===== src/rtl/instr_loader_if.sv =====
// Byte-stream input and instruction-memory write port of the program loader.
// The loader is the slave: it consumes bytes and drives the write port.
interface instr_loader_if;
  logic [7:0]  byte_in;
  logic        byte_valid;
  logic        byte_ready;
  logic        imem_we;
  logic [31:0] imem_addr;
  logic [31:0] imem_wdata;

  modport slave (
    input  byte_in,
    input  byte_valid,
    output byte_ready,
    output imem_we,
    output imem_addr,
    output imem_wdata
  );

  modport master (
    output byte_in,
    output byte_valid,
    input  byte_ready,
    input  imem_we,
    input  imem_addr,
    input  imem_wdata
  );
endinterface


===== src/rtl/instr_loader.sv =====
// Program loader: assembles a little-endian byte stream into 32-bit words,
// writes them to instruction memory from BASE_ADDR upward, and holds the CPU
// in reset until the requested number of words has been written.
module instr_loader #(
  parameter logic [31:0] BASE_ADDR = 32'h0000_0000,
  parameter int          LEN_W     = 8
) (
  input  logic             clk,
  input  logic             reset,
  input  logic             load_start,
  input  logic [LEN_W-1:0] load_len,
  instr_loader_if.slave    bus,
  output logic             cpu_reset,
  output logic             busy,
  output logic             done
);

  typedef enum logic [1:0] {IDLE, RECV, WRITE, DONE} state_t;

  state_t           state, state_nxt;
  logic [LEN_W-1:0] len_q;
  logic [LEN_W-1:0] word_cnt;
  logic [LEN_W-1:0] word_cnt_inc;
  logic [1:0]       byte_cnt;
  logic [31:0]      word_q;
  logic [31:0]      addr_q;
  logic             start_ok;
  logic             handshake;

  // A new load is only accepted while no load is in progress.
  assign start_ok     = load_start && ((state == IDLE) || (state == DONE));
  // byte_ready is decoded from state alone, so byte_valid never feeds it.
  assign handshake    = (state == RECV) && bus.byte_valid;
  assign word_cnt_inc = word_cnt + LEN_W'(1);

  // State register.
  // NOTE: sequential state uses non-blocking assignments so every register
  // samples the pre-edge values of the others.
  always_ff @(posedge clk or posedge reset) begin
    if (reset) state <= IDLE;
    else       state <= state_nxt;
  end

  // Next-state decode.
  // NOTE: state_nxt gets a default before the case so no path leaves it
  // unassigned, which would otherwise infer a latch.
  always_comb begin
    state_nxt = state;
    unique case (state)
      IDLE, DONE: begin
        if (load_start) state_nxt = (load_len == '0) ? DONE : RECV;
      end
      RECV: begin
        if (bus.byte_valid && (byte_cnt == 2'd3)) state_nxt = WRITE;
      end
      WRITE: begin
        state_nxt = (word_cnt_inc == len_q) ? DONE : RECV;
      end
      default: state_nxt = IDLE;
    endcase
  end

  // Load length, counters, word assembly and write address.
  always_ff @(posedge clk or posedge reset) begin
    if (reset) begin
      len_q    <= '0;
      word_cnt <= '0;
      byte_cnt <= '0;
      word_q   <= '0;
      addr_q   <= BASE_ADDR;
    end else if (start_ok) begin
      len_q    <= load_len;
      word_cnt <= '0;
      byte_cnt <= '0;
      addr_q   <= BASE_ADDR;
    end else if (handshake) begin
      unique case (byte_cnt)
        2'd0: word_q[7:0]   <= bus.byte_in;
        2'd1: word_q[15:8]  <= bus.byte_in;
        2'd2: word_q[23:16] <= bus.byte_in;
        2'd3: word_q[31:24] <= bus.byte_in;
        default: ;
      endcase
      byte_cnt <= byte_cnt + 2'd1;
    end else if (state == WRITE) begin
      word_cnt <= word_cnt_inc;
      byte_cnt <= '0;
      addr_q   <= addr_q + 32'd4;  // wraps modulo 2^32
    end
  end

  // Outputs are pure decodes of state or straight register copies.
  assign bus.byte_ready = (state == RECV);
  assign bus.imem_we    = (state == WRITE);
  assign bus.imem_addr  = addr_q;
  assign bus.imem_wdata = word_q;
  assign busy           = (state == RECV) || (state == WRITE);
  assign done           = (state == DONE);
  assign cpu_reset      = (state != DONE);

endmodule


===== src/flat_wrapper.sv =====
// flat-port wrapper written by rule: the top's interface ports become plain ports
module instr_loader_flat 
#(
  parameter logic [31:0] BASE_ADDR = 32'h0000_0000,
  parameter int          LEN_W     = 8
)
  (clk, reset, load_start, load_len, cpu_reset, busy, done, bus_byte_in, bus_byte_valid, bus_byte_ready, bus_imem_we, bus_imem_addr, bus_imem_wdata);
  instr_loader_if bus_i ();
  input  logic clk;
  input  logic reset;
  input  logic load_start;
  input  logic [LEN_W-1:0] load_len;
  output logic cpu_reset;
  output logic busy;
  output logic done;
  input wire logic [$bits(bus_i.byte_in)-1:0] bus_byte_in;
  input wire logic [$bits(bus_i.byte_valid)-1:0] bus_byte_valid;
  output wire logic [$bits(bus_i.byte_ready)-1:0] bus_byte_ready;
  output wire logic [$bits(bus_i.imem_we)-1:0] bus_imem_we;
  output wire logic [$bits(bus_i.imem_addr)-1:0] bus_imem_addr;
  output wire logic [$bits(bus_i.imem_wdata)-1:0] bus_imem_wdata;
  assign bus_i.byte_in = bus_byte_in;
  assign bus_i.byte_valid = bus_byte_valid;
  assign bus_byte_ready = bus_i.byte_ready;
  assign bus_imem_we = bus_i.imem_we;
  assign bus_imem_addr = bus_i.imem_addr;
  assign bus_imem_wdata = bus_i.imem_wdata;
  instr_loader #(.BASE_ADDR(BASE_ADDR), .LEN_W(LEN_W)) u_core (.clk(clk), .reset(reset), .load_start(load_start), .load_len(load_len), .bus(bus_i), .cpu_reset(cpu_reset), .busy(busy), .done(done));
endmodule

===== config.mk =====
export PLATFORM = ihp-sg13g2
export DESIGN_NAME = instr_loader_flat
export DESIGN_NICKNAME = d
export VERILOG_FILES = /design/src/rtl/instr_loader_if.sv /design/src/rtl/instr_loader.sv /design/src/flat_wrapper.sv
export SDC_FILE = /design/constraint.sdc
export NUM_CORES = 1
export LEC_CHECK = 0
export ABC_AREA = 1
export BUFFER_PORTS_ARGS = -buffer_cell sg13g2_buf_2
export CAP_MARGIN = 40
export CORE_MARGIN = 20
export CORE_UTILIZATION = 30
export CTS_CLUSTER_SIZE = 5
export DETAILED_ROUTE_END_ITERATION = 7
export GPL_TIMING_DRIVEN = 1
export HOLD_SLACK_MARGIN = 0.08
export PLACE_DENSITY = 0.59
export SETUP_SLACK_MARGIN = 0.02
export SLEW_MARGIN = 0
export SYNTH_ARGS = -nofsm -noshare
export SYNTH_HDL_FRONTEND = slang
export SYNTH_SLANG_ARGS = --single-unit

===== constraint.sdc =====
create_clock -name clk -period 2.58 [get_ports clk]
set_input_delay 0.258 -clock clk [delete_from_list [all_inputs] [get_ports clk]]
set_output_delay 0.258 -clock clk [all_outputs]
set_load 0.05 [all_outputs]

===== ihp-sg13g2_excerpts/config.mk =====
# Excerpt of ihp-sg13g2/config.mk
# The design's config.mk overrides what is set with ?=.
export DONT_USE_CELLS += \
sg13g2_lgcp_1 \
sg13g2_sighold \
sg13g2_slgcp_1 \
sg13g2_dfrbp_2
export MIN_ROUTING_LAYER    ?= Metal2
export MAX_ROUTING_LAYER    ?= Metal5

===== ihp-sg13g2_excerpts/tech.lef =====
# Excerpt of ihp-sg13g2/lef/sg13g2_tech.lef
LAYER Metal1
  TYPE ROUTING ;
  DIRECTION HORIZONTAL ;
  PITCH 0.42 ;
  WIDTH 0.16 ;
END Metal1
LAYER Metal2
  TYPE ROUTING ;
  DIRECTION VERTICAL ;
  PITCH 0.48 ;
  WIDTH 0.20 ;
END Metal2
LAYER Metal3
  TYPE ROUTING ;
  DIRECTION HORIZONTAL ;
  PITCH 0.42 ;
  WIDTH 0.20 ;
END Metal3
LAYER Metal4
  TYPE ROUTING ;
  DIRECTION VERTICAL ;
  PITCH 0.48 ;
  WIDTH 0.20 ;
END Metal4
LAYER Metal5
  TYPE ROUTING ;
  DIRECTION HORIZONTAL ;
  PITCH 0.42 ;
  WIDTH 0.20 ;
END Metal5
# Excerpt of ihp-sg13g2/lef/sg13g2_stdcell.lef
SITE CoreSite
  CLASS CORE ;
  SIZE 0.48 BY 3.78 ;
END CoreSite

===== ihp-sg13g2_excerpts/setRC.tcl =====
# Excerpt of ihp-sg13g2/setRC.tcl
# kohm/um and pF/um, for estimates until the routed wires are extracted.
set_layer_rc -layer Metal2 -resistance 2.53519E-03 -capacitance 1.69121E-04
set_layer_rc -layer Metal3 -resistance 1.54329E-03 -capacitance 1.82832E-04
set_layer_rc -layer Metal4 -resistance 6.31424E-04 -capacitance 1.66454E-04
set_layer_rc -layer Metal5 -resistance 6.84051E-04 -capacitance 8.57431E-05
set_wire_rc -signal -resistance 2.07259E-03 -capacitance 1.73072E-04
set_wire_rc -clock -resistance 2.48603E-03 -capacitance 1.44812E-04

===== ihp-sg13g2_excerpts/cells.lib =====
/* Excerpt of the cell library that the flow read, with its values unchanged. It holds, for a
   selection of cell families, the type with the most instances after synthesis of the first run. It
   also covers part of the worst setup path after layout of the first run. Delay tables are given
   for some arcs of that path, cut to the rows and columns near its slews and loads. The other
   tables are samples, cut to their first index points. Everything else is left out. */
/* ihp-sg13g2/lib/sg13g2_stdcell_typ_1p20V_25C.lib */
library (sg13g2_stdcell_typ_1p20V_25C) {
  delay_model : table_lookup;
  capacitive_load_unit (1,pf);
  leakage_power_unit : "1pW";
  time_unit : "1ns";
  voltage_unit : "1V";
  input_threshold_pct_fall : 50;
  input_threshold_pct_rise : 50;
  nom_temperature : 25;
  nom_voltage : 1.2;
  output_threshold_pct_fall : 50;
  output_threshold_pct_rise : 50;
  slew_lower_threshold_pct_fall : 20;
  slew_lower_threshold_pct_rise : 20;
  slew_upper_threshold_pct_fall : 80;
  slew_upper_threshold_pct_rise : 80;
  operating_conditions (sg13g2_stdcell_typ_1p20V_25C) {
    process : 1;
    temperature : 25;
    voltage : 1.2;
  }
  lu_table_template (TIMING_DELAY_7x7ds1) {
    variable_1 : input_net_transition;
    variable_2 : total_output_net_capacitance;
  }
  power_lut_template (passive_POWER_7x1ds1) {
    variable_1 : input_transition_time;
  }
  cell (sg13g2_dfrbpq_1) {
    area : 48.9888;
    cell_leakage_power : 510.516;
    pin (Q) {
      direction : "output";
      function : "IQ";
      max_capacitance : 0.3;
      timing () {
        related_pin : "CLK";
        timing_sense : non_unate;
        timing_type : rising_edge;
        cell_rise (TIMING_DELAY_7x7ds1) {
          index_1 ("0.0186, 0.0966");
          index_2 ("0.0234, 0.039, 0.0648");
          values ( \
            "0.221556, 0.264872, 0.336742", \
            "0.259702, 0.303134, 0.374646" \
          );
        }
      }
    }
    pin (CLK) {
      direction : "input";
      capacitance : 0.00276968;
      internal_power () {
        rise_power (passive_POWER_7x1ds1) {
          index_1 ("0.0186, 0.0966");
          values ( \
            "0.0110468, 0.0106605" \
          );
        }
      }
    }
    pin (D) {
      direction : "input";
      capacitance : 0.00141962;
    }
    pin (RESET_B) {
      direction : "input";
      capacitance : 0.00508666;
    }
    ff (IQ,IQN) {
      clear : "RESET_B'";
      clocked_on : "CLK";
      next_state : "D";
    }
  }
  cell (sg13g2_inv_1) {
    area : 5.4432;
    cell_leakage_power : 63.0032;
    pin (Y) {
      direction : "output";
      function : "!(A)";
      max_capacitance : 0.3;
    }
    pin (A) {
      direction : "input";
      capacitance : 0.00286745;
    }
  }
  cell (sg13g2_inv_2) {
    area : 7.2576;
    pin (Y) {
      direction : "output";
      function : "!(A)";
      max_capacitance : 0.6;
      timing () {
        related_pin : "A";
        timing_sense : negative_unate;
        timing_type : combinational;
        cell_fall (TIMING_DELAY_7x7ds1) {
          index_1 ("0.0966, 0.174, 0.3294, 0.6408");
          index_2 ("0.001, 0.0468");
          values ( \
            "0.0342181, 0.117249", \
            "0.0429622, 0.15119", \
            "0.0539328, 0.201876", \
            "0.0687964, 0.27678" \
          );
        }
      }
    }
    pin (A) {
      direction : "input";
      capacitance : 0.00567488;
    }
  }
  cell (sg13g2_nand2_1) {
    area : 7.2576;
    cell_leakage_power : 81.2456;
    pin (Y) {
      direction : "output";
      function : "!(A*B)";
      max_capacitance : 0.3;
    }
    pin (A) {
      direction : "input";
      capacitance : 0.00288593;
    }
    pin (B) {
      direction : "input";
      capacitance : 0.00297812;
    }
  }
  cell (sg13g2_nand2_2) {
    area : 10.8864;
    pin (Y) {
      direction : "output";
      function : "!(A*B)";
      max_capacitance : 0.6;
      timing () {
        related_pin : "A";
        timing_sense : negative_unate;
        timing_type : combinational;
        cell_fall (TIMING_DELAY_7x7ds1) {
          index_1 ("0.0966, 0.174");
          index_2 ("0.001, 0.0468, 0.078");
          values ( \
            "0.0486642, 0.169885, 0.237191", \
            "0.0604594, 0.205843, 0.277278" \
          );
        }
      }
    }
    pin (A) {
      direction : "input";
      capacitance : 0.00559162;
    }
    pin (B) {
      direction : "input";
      capacitance : 0.00571313;
    }
  }
  cell (sg13g2_nor2_2) {
    area : 10.8864;
    pin (Y) {
      direction : "output";
      function : "!(A+B)";
      max_capacitance : 0.3;
      timing () {
        related_pin : "B";
        timing_sense : negative_unate;
        timing_type : combinational;
        cell_rise (TIMING_DELAY_7x7ds1) {
          index_1 ("0.0186, 0.0966, 0.174, 0.3294");
          index_2 ("0.001, 0.0234");
          values ( \
            "0.0310609, 0.0993172", \
            "0.0515849, 0.133242", \
            "0.062146, 0.161613", \
            "0.0767924, 0.204997" \
          );
        }
      }
    }
    pin (A) {
      direction : "input";
      capacitance : 0.00580332;
    }
    pin (B) {
      direction : "input";
      capacitance : 0.00560432;
    }
  }
  cell (sg13g2_o21ai_1) {
    area : 9.072;
    cell_leakage_power : 126.64;
    pin (Y) {
      direction : "output";
      function : "!((A1+A2)*B1)";
      max_capacitance : 0.3;
    }
    pin (A1) {
      direction : "input";
      capacitance : 0.00337155;
    }
    pin (A2) {
      direction : "input";
      capacitance : 0.0033406;
    }
    pin (B1) {
      direction : "input";
      capacitance : 0.00320963;
    }
  }
}

The excerpt's cells in the synthesized netlist of the first run
{"cell": "nand2_1", "count": 94, "area_um2": 682.2}
{"cell": "dfrbpq_1", "count": 82, "area_um2": 4017.1}
{"cell": "inv_1", "count": 47, "area_um2": 255.8}
{"cell": "o21ai_1", "count": 45, "area_um2": 408.2}
{"cell": "nand2_2", "count": 5, "area_um2": 54.4}
{"cell": "nor2_2", "count": 4, "area_um2": 43.5}
{"cell": "inv_2", "count": 3, "area_um2": 21.8}
{"cell": "other types (20)", "count": 144, "area_um2": 1324.5}
{"cell": "total", "count": 424, "area_um2": 6807.6}

Worst setup path after layout of the first run, arc by arc
Extracted parasitics: loads include the wires, and delays are computed at the effective capacitance, not at the whole load.
{"block": "layout_path_start", "kind": "register -> register", "launch_clk_at_ns": 0.2918}
{"cell": "dfrbpq_1", "arc": "CLK to Q", "edges": "rise to rise", "input_wire_delay_ns": 0.0000, "input_transition_ns": 0.0280, "fanout": 6, "load_pF": 0.0257, "arc_delay_ns": 0.2323}
{"cell": "nand3_1", "arc": "A to Y", "edges": "rise to fall", "input_wire_delay_ns": 0.0004, "input_transition_ns": 0.1100, "fanout": 3, "load_pF": 0.0166, "arc_delay_ns": 0.1774}
{"cell": "nor2_2", "arc": "B to Y", "edges": "fall to rise", "input_wire_delay_ns": 0.0003, "input_transition_ns": 0.1642, "fanout": 5, "load_pF": 0.0226, "arc_delay_ns": 0.1546}
{"cell": "nand2_2", "arc": "A to Y", "edges": "rise to fall", "input_wire_delay_ns": 0.0003, "input_transition_ns": 0.1314, "fanout": 2, "load_pF": 0.0103, "arc_delay_ns": 0.0808}
{"cell": "nor2b_2", "arc": "A to Y", "edges": "fall to rise", "input_wire_delay_ns": 0.0001, "input_transition_ns": 0.0592, "fanout": 4, "load_pF": 0.0179, "arc_delay_ns": 0.0943}
{"cell": "nand3_1", "arc": "A to Y", "edges": "rise to fall", "input_wire_delay_ns": 0.0002, "input_transition_ns": 0.0932, "fanout": 3, "load_pF": 0.0164, "arc_delay_ns": 0.1695}
{"cell": "nor3_2", "arc": "C to Y", "edges": "fall to rise", "input_wire_delay_ns": 0.0002, "input_transition_ns": 0.1598, "fanout": 5, "load_pF": 0.0248, "arc_delay_ns": 0.1991}
{"cell": "inv_2", "arc": "A to Y", "edges": "rise to fall", "input_wire_delay_ns": 0.0003, "input_transition_ns": 0.1968, "fanout": 3, "load_pF": 0.0157, "arc_delay_ns": 0.0811}
{"cell": "nor3_2", "arc": "C to Y", "edges": "fall to rise", "input_wire_delay_ns": 0.0001, "input_transition_ns": 0.0584, "fanout": 2, "load_pF": 0.0096, "arc_delay_ns": 0.0978}
{"cell": "nor2_1", "arc": "B to Y", "edges": "rise to fall", "input_wire_delay_ns": 0.0001, "input_transition_ns": 0.0982, "fanout": 1, "load_pF": 0.0062, "arc_delay_ns": 0.0612}
{"cell": "nor2_2", "arc": "B to Y", "edges": "fall to rise", "input_wire_delay_ns": 0.0000, "input_transition_ns": 0.0399, "fanout": 1, "load_pF": 0.0032, "arc_delay_ns": 0.0438}
{"block": "layout_capture", "arrival_time_ns": 1.6856, "required_ns": 2.7534, "path_slack_ns": 1.0678}

==> results.toml, run 1 <==
[worst_setup_path]
crit_path_start = "u_core.bus.imem_addr[2]"
crit_arrival_ns = 1.69
worst-r2r-cell-count = 10
cp_data_required_time_ns = 2.75
end_kind = "register"
start_kind = "register"
timing.rr.start = "u_core.bus.imem_addr[2]"
ff2ff_setup_slack_ns = 1.07
category_of_the_most_critical_setup_path = "reg -> reg"
worst-path-max-fanout = 6

[synth]
yosysTopAreaCell = "sg13g2_dfrbpq_1"
largest_family_of_logic_cells_by_synthesized_area = "simple AND/OR/NAND/NOR gates"
synth_simple_gate_area_frac = 0.2519
synth-warning-count = 1
muxShareOfSynthArea = 0.007996
yosys.cell_types.count = 27
yosys_register_bits = 82
yosys.area_share.xor_xnor = 0.008529
yosys-top-cells-count = "sg13g2_nand2_1, sg13g2_dfrbpq_1, sg13g2_inv_1, sg13g2_o21ai_1, sg13g2_nor2_1"
synth_ff_type = "sg13g2_dfrbpq_1"
synth-compound-area-share = 0.08662
netlist_area_sq_mm = 0.006808
synth.most_common_cell = "sg13g2_nand2_1"
netlist_top_cells_area = "sg13g2_dfrbpq_1, sg13g2_nand2_1, sg13g2_o21ai_1"
ys_seq_area_frac = 0.5901
synth.avg_cell_area_sq_um = 16.06
synthDominantCellAreaShare = 0.5901
syn_inst = 424

[timing]
fin_worst_skew_ns = 0.004069
hold_ws_ns = 0.1504
grt_setup_unrepaired = "false"
period_utilization_post_route = 0.5861
fmaxAchievable_mhz = 661.3
slew-limit-headroom = 0.9034
setup_viol = 0
timing.final.max_slew_violations = 0
final.setup.tns_ns = 0
minimum_clock_period_ns = 1.512
number_of_endpoints_with_negative_hold_slack_in_the_final_report = 0
worst-slew-pin-transition_ns = 0.2423
drv_fanout = 1

[global_routing]
number_of_global_route_vias_before_repair = 3288
grt_antenna_before_repair = 0
grt_residual_overflow = 0
grt_use_metal2 = 0.1309
grt_most_used_layer = "Metal2"
groute.layer.metal4.usage = 0.0001237
global_route.usage.metal3 = 0.08243
grt_max_degree = 17
grt_pass1_wl_um = 21550
groute.usage.overall = 0.05197

[route]
totalWireLength_um = 13700
initialDrtViolationCount = 115
detail_route.wl_per_cell_um = 24.56
detailedRoute.firstPassIterationCount = 4
drt_via_density = 5.649
post-route-drc-count = 0
routed-via-count = 3152
drt.antenna.violating_nets = 0

[min_path]
worst_hold_path_type = "in -> reg"
holdPathStages = 3
hold_path_startpoint = "load_len[5]"

[floorplan]
die_width_um = 190.6
floorplan.tapcells = 0
floorplan.rows = 39
core_region_area_sq_mm = 0.02215
dieArea_sq_mm = 0.03634
chipHeight_um = 190.6
initial_utilization = 0.3074
floorplan.io_pins = 89

[pwr]
p_leak_nw = 897.9
internal_power_mw = 3.504
pwr-share-comb = 0.259
switchingPower_mw = 1.492
vdd.ir_drop.worst_v = 0.005516
share_seq_of_total_power = 0.466
power_density_mw_per_mm2 = 585.7
switching_share = 0.2986
clockPowerShare = 0.275

[clock_tree]
postCtsHoldBufs = 0
clock_path_buffers = 2
clock_sinks = 82
postCtsResizedCells = 0
number_of_levels_the_h_tree_was_split_into = 4
cts.repair_timing.setup_buffer_count = 0
clock_edge_transition_at_the_registers_on_the_reported_setup_and_hold_paths_ns = 0.03
tritoncts.num_buffers = 17
root_buffer = "sg13g2_buf_8"
tritoncts = "built"
clkLatencyLatePin_ns = 0.29

[cells_and_area]
final_nets = 566
stdcell_count = 558
area_growth_pct = 25.29
drive_gt1_frac = 0.2204
finish.utilization = 0.3851
antenna_cells = 0

[placement]
port-buffer-count = 86
place.detailed.instances = 527
place.detailed.hpwl_um = 10780
gp_congestion = 0.5250

[run_status]
status = "finished with violations"
failed_checks = "max-fanout violations"

[flow_run]
max_cap_violations = 0
power by group through the flow:
stage / clock, mW / combinational [mW] / sequential (mW)
floorplan: 0 / 0.532 / 2.70
global placement: 0 / 1.28 / 2.34
detailed placement: 0 / 1.31 / 2.34
CTS: 1.40 / 1.31 / 2.33
global route: 1.44 / 1.40 / 2.36
finish: 1.37 / 1.29 / 2.33
state kept, by name, summed over array words and instances (netlist names):
| name | flops |
|---|---|
| u_core.bus.imem_wdata | 32 |
| u_core.bus.imem_addr | 30 |
| u_core.len_q | 8 |
| u_core.word_cnt | 8 |
| u_core.byte_cnt | 2 |
| u_core.state | 2 |
final cells by class:
type                       count  area, sq um
inverter                      50        277.6
multi-input combinational    280         2417
timing repair buffer         113        978.0
tie                            2        14.52
clock inverter                14        76.20
fill                        1411        13620
sequential                    82         4017
clock buffer                  17        749.3
layer usage:
layer	routed length (um)	part of all wire	vias up
Metal3	6046	0.44	34
Metal1	-	-	1690
Metal2	7527	0.55	1428
Metal5	0	0	-
Metal4	130	0.0095	0
final timing paths:
| path | endpoint |
|---|---|
| setup reg to reg | u_core.bus.imem_addr[23] |
| hold / removal | u_core.len_q[5] |
| max in group asynchronous | u_core.bus.imem_wdata[7] |
| min in group asynchronous | u_core.bus.imem_addr[29] |
| setup / recovery | u_core.bus.imem_addr[23] |
| hold reg to reg | u_core.bus.imem_wdata[5] |
cell usage in the layout (no fill, tap or decap), types with 3 or more instances in the layout:
cell type	n
sg13g2_mux2_1	3
sg13g2_nand2_1	94
sg13g2_inv_1	61
sg13g2_buf_16	16
sg13g2_buf_1	26
sg13g2_o21ai_1	45
sg13g2_nand3_1	22
sg13g2_nor2b_2	4
sg13g2_nand2b_1	5
sg13g2_buf_2	87
sg13g2_a21oi_1	20
sg13g2_nor2_2	4
sg13g2_dfrbpq_1	82
sg13g2_nand2_2	5
sg13g2_inv_2	3
sg13g2_nor3_1	18
sg13g2_nand4_1	3
sg13g2_nor3_2	3
sg13g2_nor2_1	41
critical path: stages, from the launching register on:
cell	delay (ns)
sg13g2_dfrbpq_1	0.23
sg13g2_nand3_1	0.18
sg13g2_nor2_2	0.15
sg13g2_nand2_2	0.08
sg13g2_nor2b_2	0.09
sg13g2_nand3_1	0.17
sg13g2_nor3_2	0.20
sg13g2_inv_2	0.08
sg13g2_nor3_2	0.10
sg13g2_nor2_1	0.06
sg13g2_nor2_2	0.04
logic make-up after synthesis:
group                     Yosys count
AOI/OAI and AO/OA                  65
xor gates and xnor gates            4
buffers and inverters              61
DFF                                82
muxes                               3
other                               1
and+or+nand+nor                   208
through the flow:
stage,setup slack [ns],power (mW),area (sq um)
final,1.068,4.996,8529
after global routing,0.8956,5.202,8529
after CTS,1.074,5.043,8529
after detailed placement,1.094,3.651,7704
after global placement,1.151,3.628,7704
after floorplan,0.6928,3.233,6815
No activity file was read; power rests on OpenSTA's default activity.
==> run 2: changes to the inputs <==
--- a/config.mk
+++ b/config.mk
@@ -14,7 +14,7 @@
 export DETAILED_ROUTE_END_ITERATION = 7
 export GPL_TIMING_DRIVEN = 1
 export HOLD_SLACK_MARGIN = 0.08
-export PLACE_DENSITY = 0.59
+export PLACE_DENSITY = 0.6
 export SETUP_SLACK_MARGIN = 0.02
 export SLEW_MARGIN = 0
 export SYNTH_ARGS = -nofsm -noshare
==> constraint.sdc (replaced) <==
create_clock -name clk -period 1.35 [get_ports clk]
set_input_delay 0.135 -clock clk [delete_from_list [all_inputs] [get_ports clk]]
set_output_delay 0.135 -clock clk [all_outputs]
set_load 0.05 [all_outputs]
==> run 2 against run 1 <==
  * The run still ends with max-fanout violations unresolved
  * Sequential share of layout area fell by 2.9 points
  * Wire length up 4.4%
  * Cell count grew 8.8%
  * Flip-flop and latch count stayed put
  * Clock skew decreased by 0.0018 ns
  * Via count grew 5.3%
  * Hold slack lost 0.049 ns
  * Combinational power up 100%
  * Worst setup slack got worse by 1.0 ns
  * Largest cell class unchanged
  * Register-to-register slack got worse by 1.0 ns
  * Total power grew 94%
  * Highest routed layer unchanged
==> results.toml, run 2 (same netlist as run 1, synthesis figures left out) <==
[floorplan]
chipHeight_um = 190.6
die_width_um = 190.6
floorplan.rows = 39
core_region_area_sq_mm = 0.02215
floorplan.tapcells = 0
floorplan.io_pins = 89
dieArea_sq_mm = 0.03634
initial_utilization = 0.3074

[clock_tree]
clock_edge_transition_at_the_registers_on_the_reported_setup_and_hold_paths_ns = 0.03
root_buffer = "sg13g2_buf_8"
clkLatencyLatePin_ns = 0.30
number_of_levels_the_h_tree_was_split_into = 4
clock_path_buffers = 2
tritoncts.num_buffers = 17
clock_sinks = 82
tritoncts = "built"

[worst_setup_path]
cp_data_required_time_ns = 1.52
slowest_stage = "sg13g2_nor3_2"
category_of_the_most_critical_setup_path = "reg -> reg"
crit_arrival_ns = 1.47
end_kind = "register"
crit_path_max_incr_delay_ns = 0.21
worst-path-max-fanout = 5
path_cells = "nand3_1 > nor2_2 > nand2_2 > nor2b_2 > nand3_1 > nor3_2 > nand2_2 > nor2b_2 > buf_1 > nor3_1"
start_kind = "register"
worst-r2r-cell-count = 10

[route]
routed-via-count = 3320
drt.antenna.violating_nets = 0
post-route-drc-count = 0
detail_route.wl_per_cell_um = 23.57
metal3_length_um = 6137
detailedRoute.firstPassIterationCount = 4
initialDrtViolationCount = 118
routed-wl-metal4_um = 108
wl_metal2_um = 8059
drt_via_density = 5.470
totalWireLength_um = 14310

[cells_and_area]
multi_input_area_sq_mm = 0.002502
largest_register_ff_count = 32
area_growth_pct = 34.49
final_nets = 615
area_of_all_placed_cells_without_fillers_sq_mm = 0.009155
layout.cells.most_common = "sg13g2_buf_2"
stdcell_count = 607
fillCellCount = 1386
area.sequential_sq_mm = 0.004042
antenna_cells = 0
layout_common_cells = "sg13g2_buf_2, sg13g2_nand2_1, sg13g2_dfrbpq_1, sg13g2_inv_1, sg13g2_buf_1"
drive_gt1_frac = 0.2735

[placement]
dp_slack_ns = 0.04582
place.detailed.instances = 544
port-buffer-count = 86
place.detailed.hpwl_um = 11120
gp_congestion = 0.5279
placedInstanceArea_sq_mm = 0.007885

[timing]
period_utilization_post_route = 0.9604
hold_ws_ns = 0.1012
timing.final.max_slew_violations = 0
grt_setup_unrepaired = "true"
fmaxAchievable_mhz = 771.3
number_of_endpoints_with_negative_hold_slack_in_the_final_report = 0
layout_setup_ws_ns = 0.05345
setup_viol = 0
minimum_clock_period_ns = 1.297
worst-slew-pin-transition_ns = 0.2319
fin_worst_skew_ns = 0.002277
slew-limit-headroom = 0.9075
drv_fanout = 1

[global_routing]
grt_residual_overflow = 0
grt_antenna_before_repair = 0
number_of_global_route_vias_before_repair = 3483
grt_pass1_wl_um = 22390
grt_max_degree = 17
groute.usage.overall = 0.05415

[pwr]
power_density_mw_per_mm2 = 1059
p_leak_nw = 867.4
vdd.ir_drop.worst_v = 0.01369

[flow_run]
max_cap_violations = 0

[min_path]
worst_hold_path_type = "in -> reg"
holdPathStages = 3

[run_status]
failed_checks = "max-fanout violations"
status = "finished with violations"
run 2: worst paths after layout:
check | start | end | slack, ns
hold reg to reg | u_core.bus.imem_wdata[6] | u_core.bus.imem_wdata[6] | 0.29
setup / recovery | u_core.bus.imem_addr[4] | u_core.bus.imem_addr[24] | 0.05
min in group asynchronous | reset | u_core.bus.imem_addr[28] | 0.46
max in group asynchronous | reset | u_core.bus.imem_addr[7] | 0.44
setup reg to reg | u_core.bus.imem_addr[4] | u_core.bus.imem_addr[24] | 0.05
hold / removal | bus_byte_in[5] | u_core.bus.imem_wdata[21] | 0.10
run 2: routing by layer:
layer / share of wire / GRT usage
Metal3: 0.43 / 0.08586
Metal5: 0 / 0
Metal2: 0.56 / 0.1365
Metal4: 0.0075 / 0
run 2: timing repair:
action | CTS | global route
hold buffers | 14 | 0
setup buffers | 0 | 18
setup endpoints to repair | 0 | 11
hold endpoints to repair | 25 | 0
gates resized for setup | 0 | 19
run 2: report_power, final:
| part | total (mW) | switching (mW) | internal, mW |
|---|---|---|---|
| clock network | 2.62 | 0.812 | 1.80 |
| registers | 4.47 | 0.259 | 4.21 |
| logic | 2.61 | 1.83 | 0.777 |
| total | 9.69 | 2.90 | 6.79 |
run 2: per-stage QoR:
| step | total power, mW | TNS [ns] | util |
|---|---|---|---|
| 2_1_floorplan | 6.229 | -0.02639 | - |
| 3_3_place_gp | 7.042 | 0 | 0.3560 |
| 3_5_place_dp | 7.075 | 0 | 0.3560 |
| 4_1_cts | 9.746 | 0 | 0.4036 |
| 5_1_grt | 10.12 | -0.8867 | 0.4134 |
| 6_report | 9.693 | 0 | 0.4134 |
run 2: critical path, delay by kind of cell (launching register included):
kind	cells	cell delay [ns]
simple gates	9	0.90
buf+inv	1	0.08
flops	1	0.19
run 2: cell type report:
type | count | area share
Multi-Input combinational cell | 280 | 0.2733
Inverter | 50 | 0.03151
Clock inverter | 14 | 0.008323
Clock buffer | 17 | 0.08185
Sequential cell | 82 | 0.4415
Tie cell | 2 | 0.001585
Timing Repair Buffer | 162 | 0.1619
==> run 3: changes to the inputs <==
--- a/config.mk
+++ b/config.mk
@@ -14,7 +14,7 @@
 export DETAILED_ROUTE_END_ITERATION = 7
 export GPL_TIMING_DRIVEN = 1
 export HOLD_SLACK_MARGIN = 0.08
-export PLACE_DENSITY = 0.6
+export PLACE_DENSITY = 0.59
 export SETUP_SLACK_MARGIN = 0.02
 export SLEW_MARGIN = 0
 export SYNTH_ARGS = -nofsm -noshare
==> constraint.sdc (replaced) <==
create_clock -name clk -period 1.6 [get_ports clk]
set_input_delay 0.16 -clock clk [delete_from_list [all_inputs] [get_ports clk]]
set_output_delay 0.16 -clock clk [all_outputs]
set_load 0.05 [all_outputs]
==> run 3 against run 2 <==
  * Fmax is 11% lower
  * Critical path depth stayed put
  * Non-clock buffer count is 17 lower
  * Worst setup slack better by 0.087 ns
  * Largest power group unchanged
  * Cell count is 2.8% lower
  * First-iteration DRC count is 8.5% higher
  * The run still ends with max-fanout violations unresolved
  * Utilization is 1.4 points lower
==> results.toml, run 3 (same netlist as run 1, synthesis figures left out) <==
[run_status]
status = "finished with violations"
failed_checks = "max-fanout violations"

[min_path]
worst_hold_path_type = "in -> reg"

[route]
wl_metal2_um = 7679
routed-via-count = 3179
drt.antenna.violating_nets = 0
metal3_length_um = 6258
drt_via_density = 5.388
detailedRoute.firstPassIterationCount = 4
detail_route.wl_per_cell_um = 23.76
routed-wl-metal4_um = 80
initialDrtViolationCount = 128
totalWireLength_um = 14020
post-route-drc-count = 0

[clock_tree]
tritoncts = "built"
clkLatencyLatePin_ns = 0.30
clock_edge_transition_at_the_registers_on_the_reported_setup_and_hold_paths_ns = 0.03
clock_path_buffers = 2
tritoncts.num_buffers = 17
clock_sinks = 82
root_buffer = "sg13g2_buf_8"
number_of_levels_the_h_tree_was_split_into = 4

[timing]
drv_fanout = 1
grt_setup_unrepaired = "false"
setup_viol = 0
fin_worst_skew_ns = 0.005309
timing.final.max_slew_violations = 0
layout_setup_ws_ns = 0.1400
slew-limit-headroom = 0.8989
fmaxAchievable_mhz = 684.9
worst-slew-pin-transition_ns = 0.2534
minimum_clock_period_ns = 1.460
period_utilization_post_route = 0.9125
final.setup.tns_ns = 0
number_of_endpoints_with_negative_hold_slack_in_the_final_report = 0

[pwr]
p_leak_nw = 877.7
internal_power_mw = 5.677
share_seq_of_total_power = 0.464
clockPowerShare = 0.274
switching_share = 0.2971
power_density_mw_per_mm2 = 912.8
vdd.ir_drop.worst_v = 0.04558
pwr-share-comb = 0.262
switchingPower_mw = 2.400

[cells_and_area]
area_of_all_placed_cells_without_fillers_sq_mm = 0.008849
area.sequential_sq_mm = 0.004021
layout_common_cells = "sg13g2_nand2_1, sg13g2_buf_2, sg13g2_dfrbpq_1, sg13g2_inv_1, sg13g2_buf_1"
layout.cells.most_common = "sg13g2_nand2_1"
antenna_cells = 0
final_nets = 598
area_growth_pct = 29.98
multi_input_area_sq_mm = 0.002417
finish.utilization = 0.3995
drive_gt1_frac = 0.2136
largest_register_ff_count = 32
fillCellCount = 1423

[floorplan]
chipHeight_um = 190.6
floorplan.tapcells = 0
initial_utilization = 0.3074
core_region_area_sq_mm = 0.02215
floorplan.rows = 39
dieArea_sq_mm = 0.03634
floorplan.io_pins = 89
die_width_um = 190.6

[worst_setup_path]
crit_arrival_ns = 1.64
start_kind = "register"
slowest_stage = "sg13g2_dfrbpq_2"
category_of_the_most_critical_setup_path = "reg -> reg"
timing.critical_path.buf_inv = 1
cp_data_required_time_ns = 1.78
timing.critical_path.max_delay_family = "simple AND/OR/NAND/NOR gates"
crit_top_cell = "sg13g2_nand3_1"
end_kind = "register"
worst-path-max-fanout = 5
crit_path_max_incr_delay_ns = 0.20
path_cells = "nand3_1 > nor2_2 > buf_1 > nand3_1 > nor2b_2 > nand2_2 > nor3_2 > nand3_1 > nor2_1 > nand2b_1"

[global_routing]
grt_max_degree = 17
grt_pass1_wl_um = 21860
groute.usage.overall = 0.05388
grt_antenna_before_repair = 0
number_of_global_route_vias_before_repair = 3270
grt_residual_overflow = 0

[placement]
dp_slack_ns = 0.1323
placedInstanceArea_sq_mm = 0.007757
place.detailed.hpwl_um = 11020
gp_congestion = 0.5290
port-buffer-count = 86

[flow_run]
max_cap_violations = 0
-- run 3: changes by cell type in the layout (fill, tap and decap cells not counted), sizes merged --
cell and delta:
buf -12, dlygate4sd3 -5
-- run 3: cell type report --
| type | instances | share of cell area |
|---|---|---|
| inverters | 50 | 0.03158 |
| repair buffers | 145 | 0.1460 |
| clock inverters | 14 | 0.008612 |
| clock buffers | 17 | 0.08468 |
| flip-flops and latches | 82 | 0.4544 |
| multi-input cells | 280 | 0.2731 |
| tie cells | 2 | 0.001640 |
-- run 3: worst paths after layout --
path	from	to	slack [ns]	depth (start not counted)
max reg2reg	u_core.bus.imem_addr[2]	u_core.bus.imem_addr[31]	0.14	10
min in group asynchronous	reset	u_core.bus.imem_wdata[30]	0.11	2
max in group asynchronous	reset	u_core.bus.imem_addr[19]	0.98	4
min reg2reg	u_core.bus.imem_wdata[19]	u_core.bus.imem_wdata[19]	0.29	2
min	bus_byte_in[1]	u_core.bus.imem_wdata[1]	0.10	3
max	u_core.bus.imem_addr[2]	u_core.bus.imem_addr[31]	0.14	10
-- run 3: what timing repair did --
| action | 4_1_cts | 5_1_grt |
|---|---|---|
| setup buffers | 0 | 16 |
| hold buffers | 9 | 0 |
| resized for setup | 0 | 2 |
| endpoints found under the hold margin | 9 | 0 |
| setup endpoints to repair | 0 | 9 |
-- run 3: power groups by stage --
| stage | sequential [mW] | clock, mW | combinational [mW] |
|---|---|---|---|
| final | 3.75 | 2.22 | 2.11 |
| after global routing | 3.80 | 2.35 | 2.31 |
| after CTS | 3.75 | 2.25 | 2.15 |
| after detailed placement | 3.77 | 0 | 2.13 |
| after global placement | 3.77 | 0 | 2.10 |
| after floorplan | 4.35 | 0 | 0.858 |
-- run 3: metal layers --
| metal | track usage | part of all wire |
|---|---|---|
| Metal2 | 0.1320 | 0.55 |
| Metal3 | 0.08843 | 0.45 |
| Metal4 | 0 | 0.0057 |
| Metal5 | 0 | 0 |
-- run 3: worst register-to-register path, delay by kind of cell, from the launching register on --
kind,cells,stage delay [ns]
AND/OR/NAND/NOR,9,1.04
flip-flops,1,0.20
buffers and inverters,1,0.10
-- run 3: stage by stage --
| stage | instances | hold slack [ns] | total power, mW |
|---|---|---|---|
| 3_5_place_dp | 534 | 0.2826 | 5.903 |
| 5_1_grt | 590 | 0.09512 | 8.461 |
| 6_report | 590 | 0.1030 | 8.077 |
| 4_1_cts | 574 | 0.08445 | 8.153 |
| 2_1_floorplan | 425 | 0.2741 | 5.206 |
| 3_3_place_gp | 534 | 0.2781 | 5.868 |
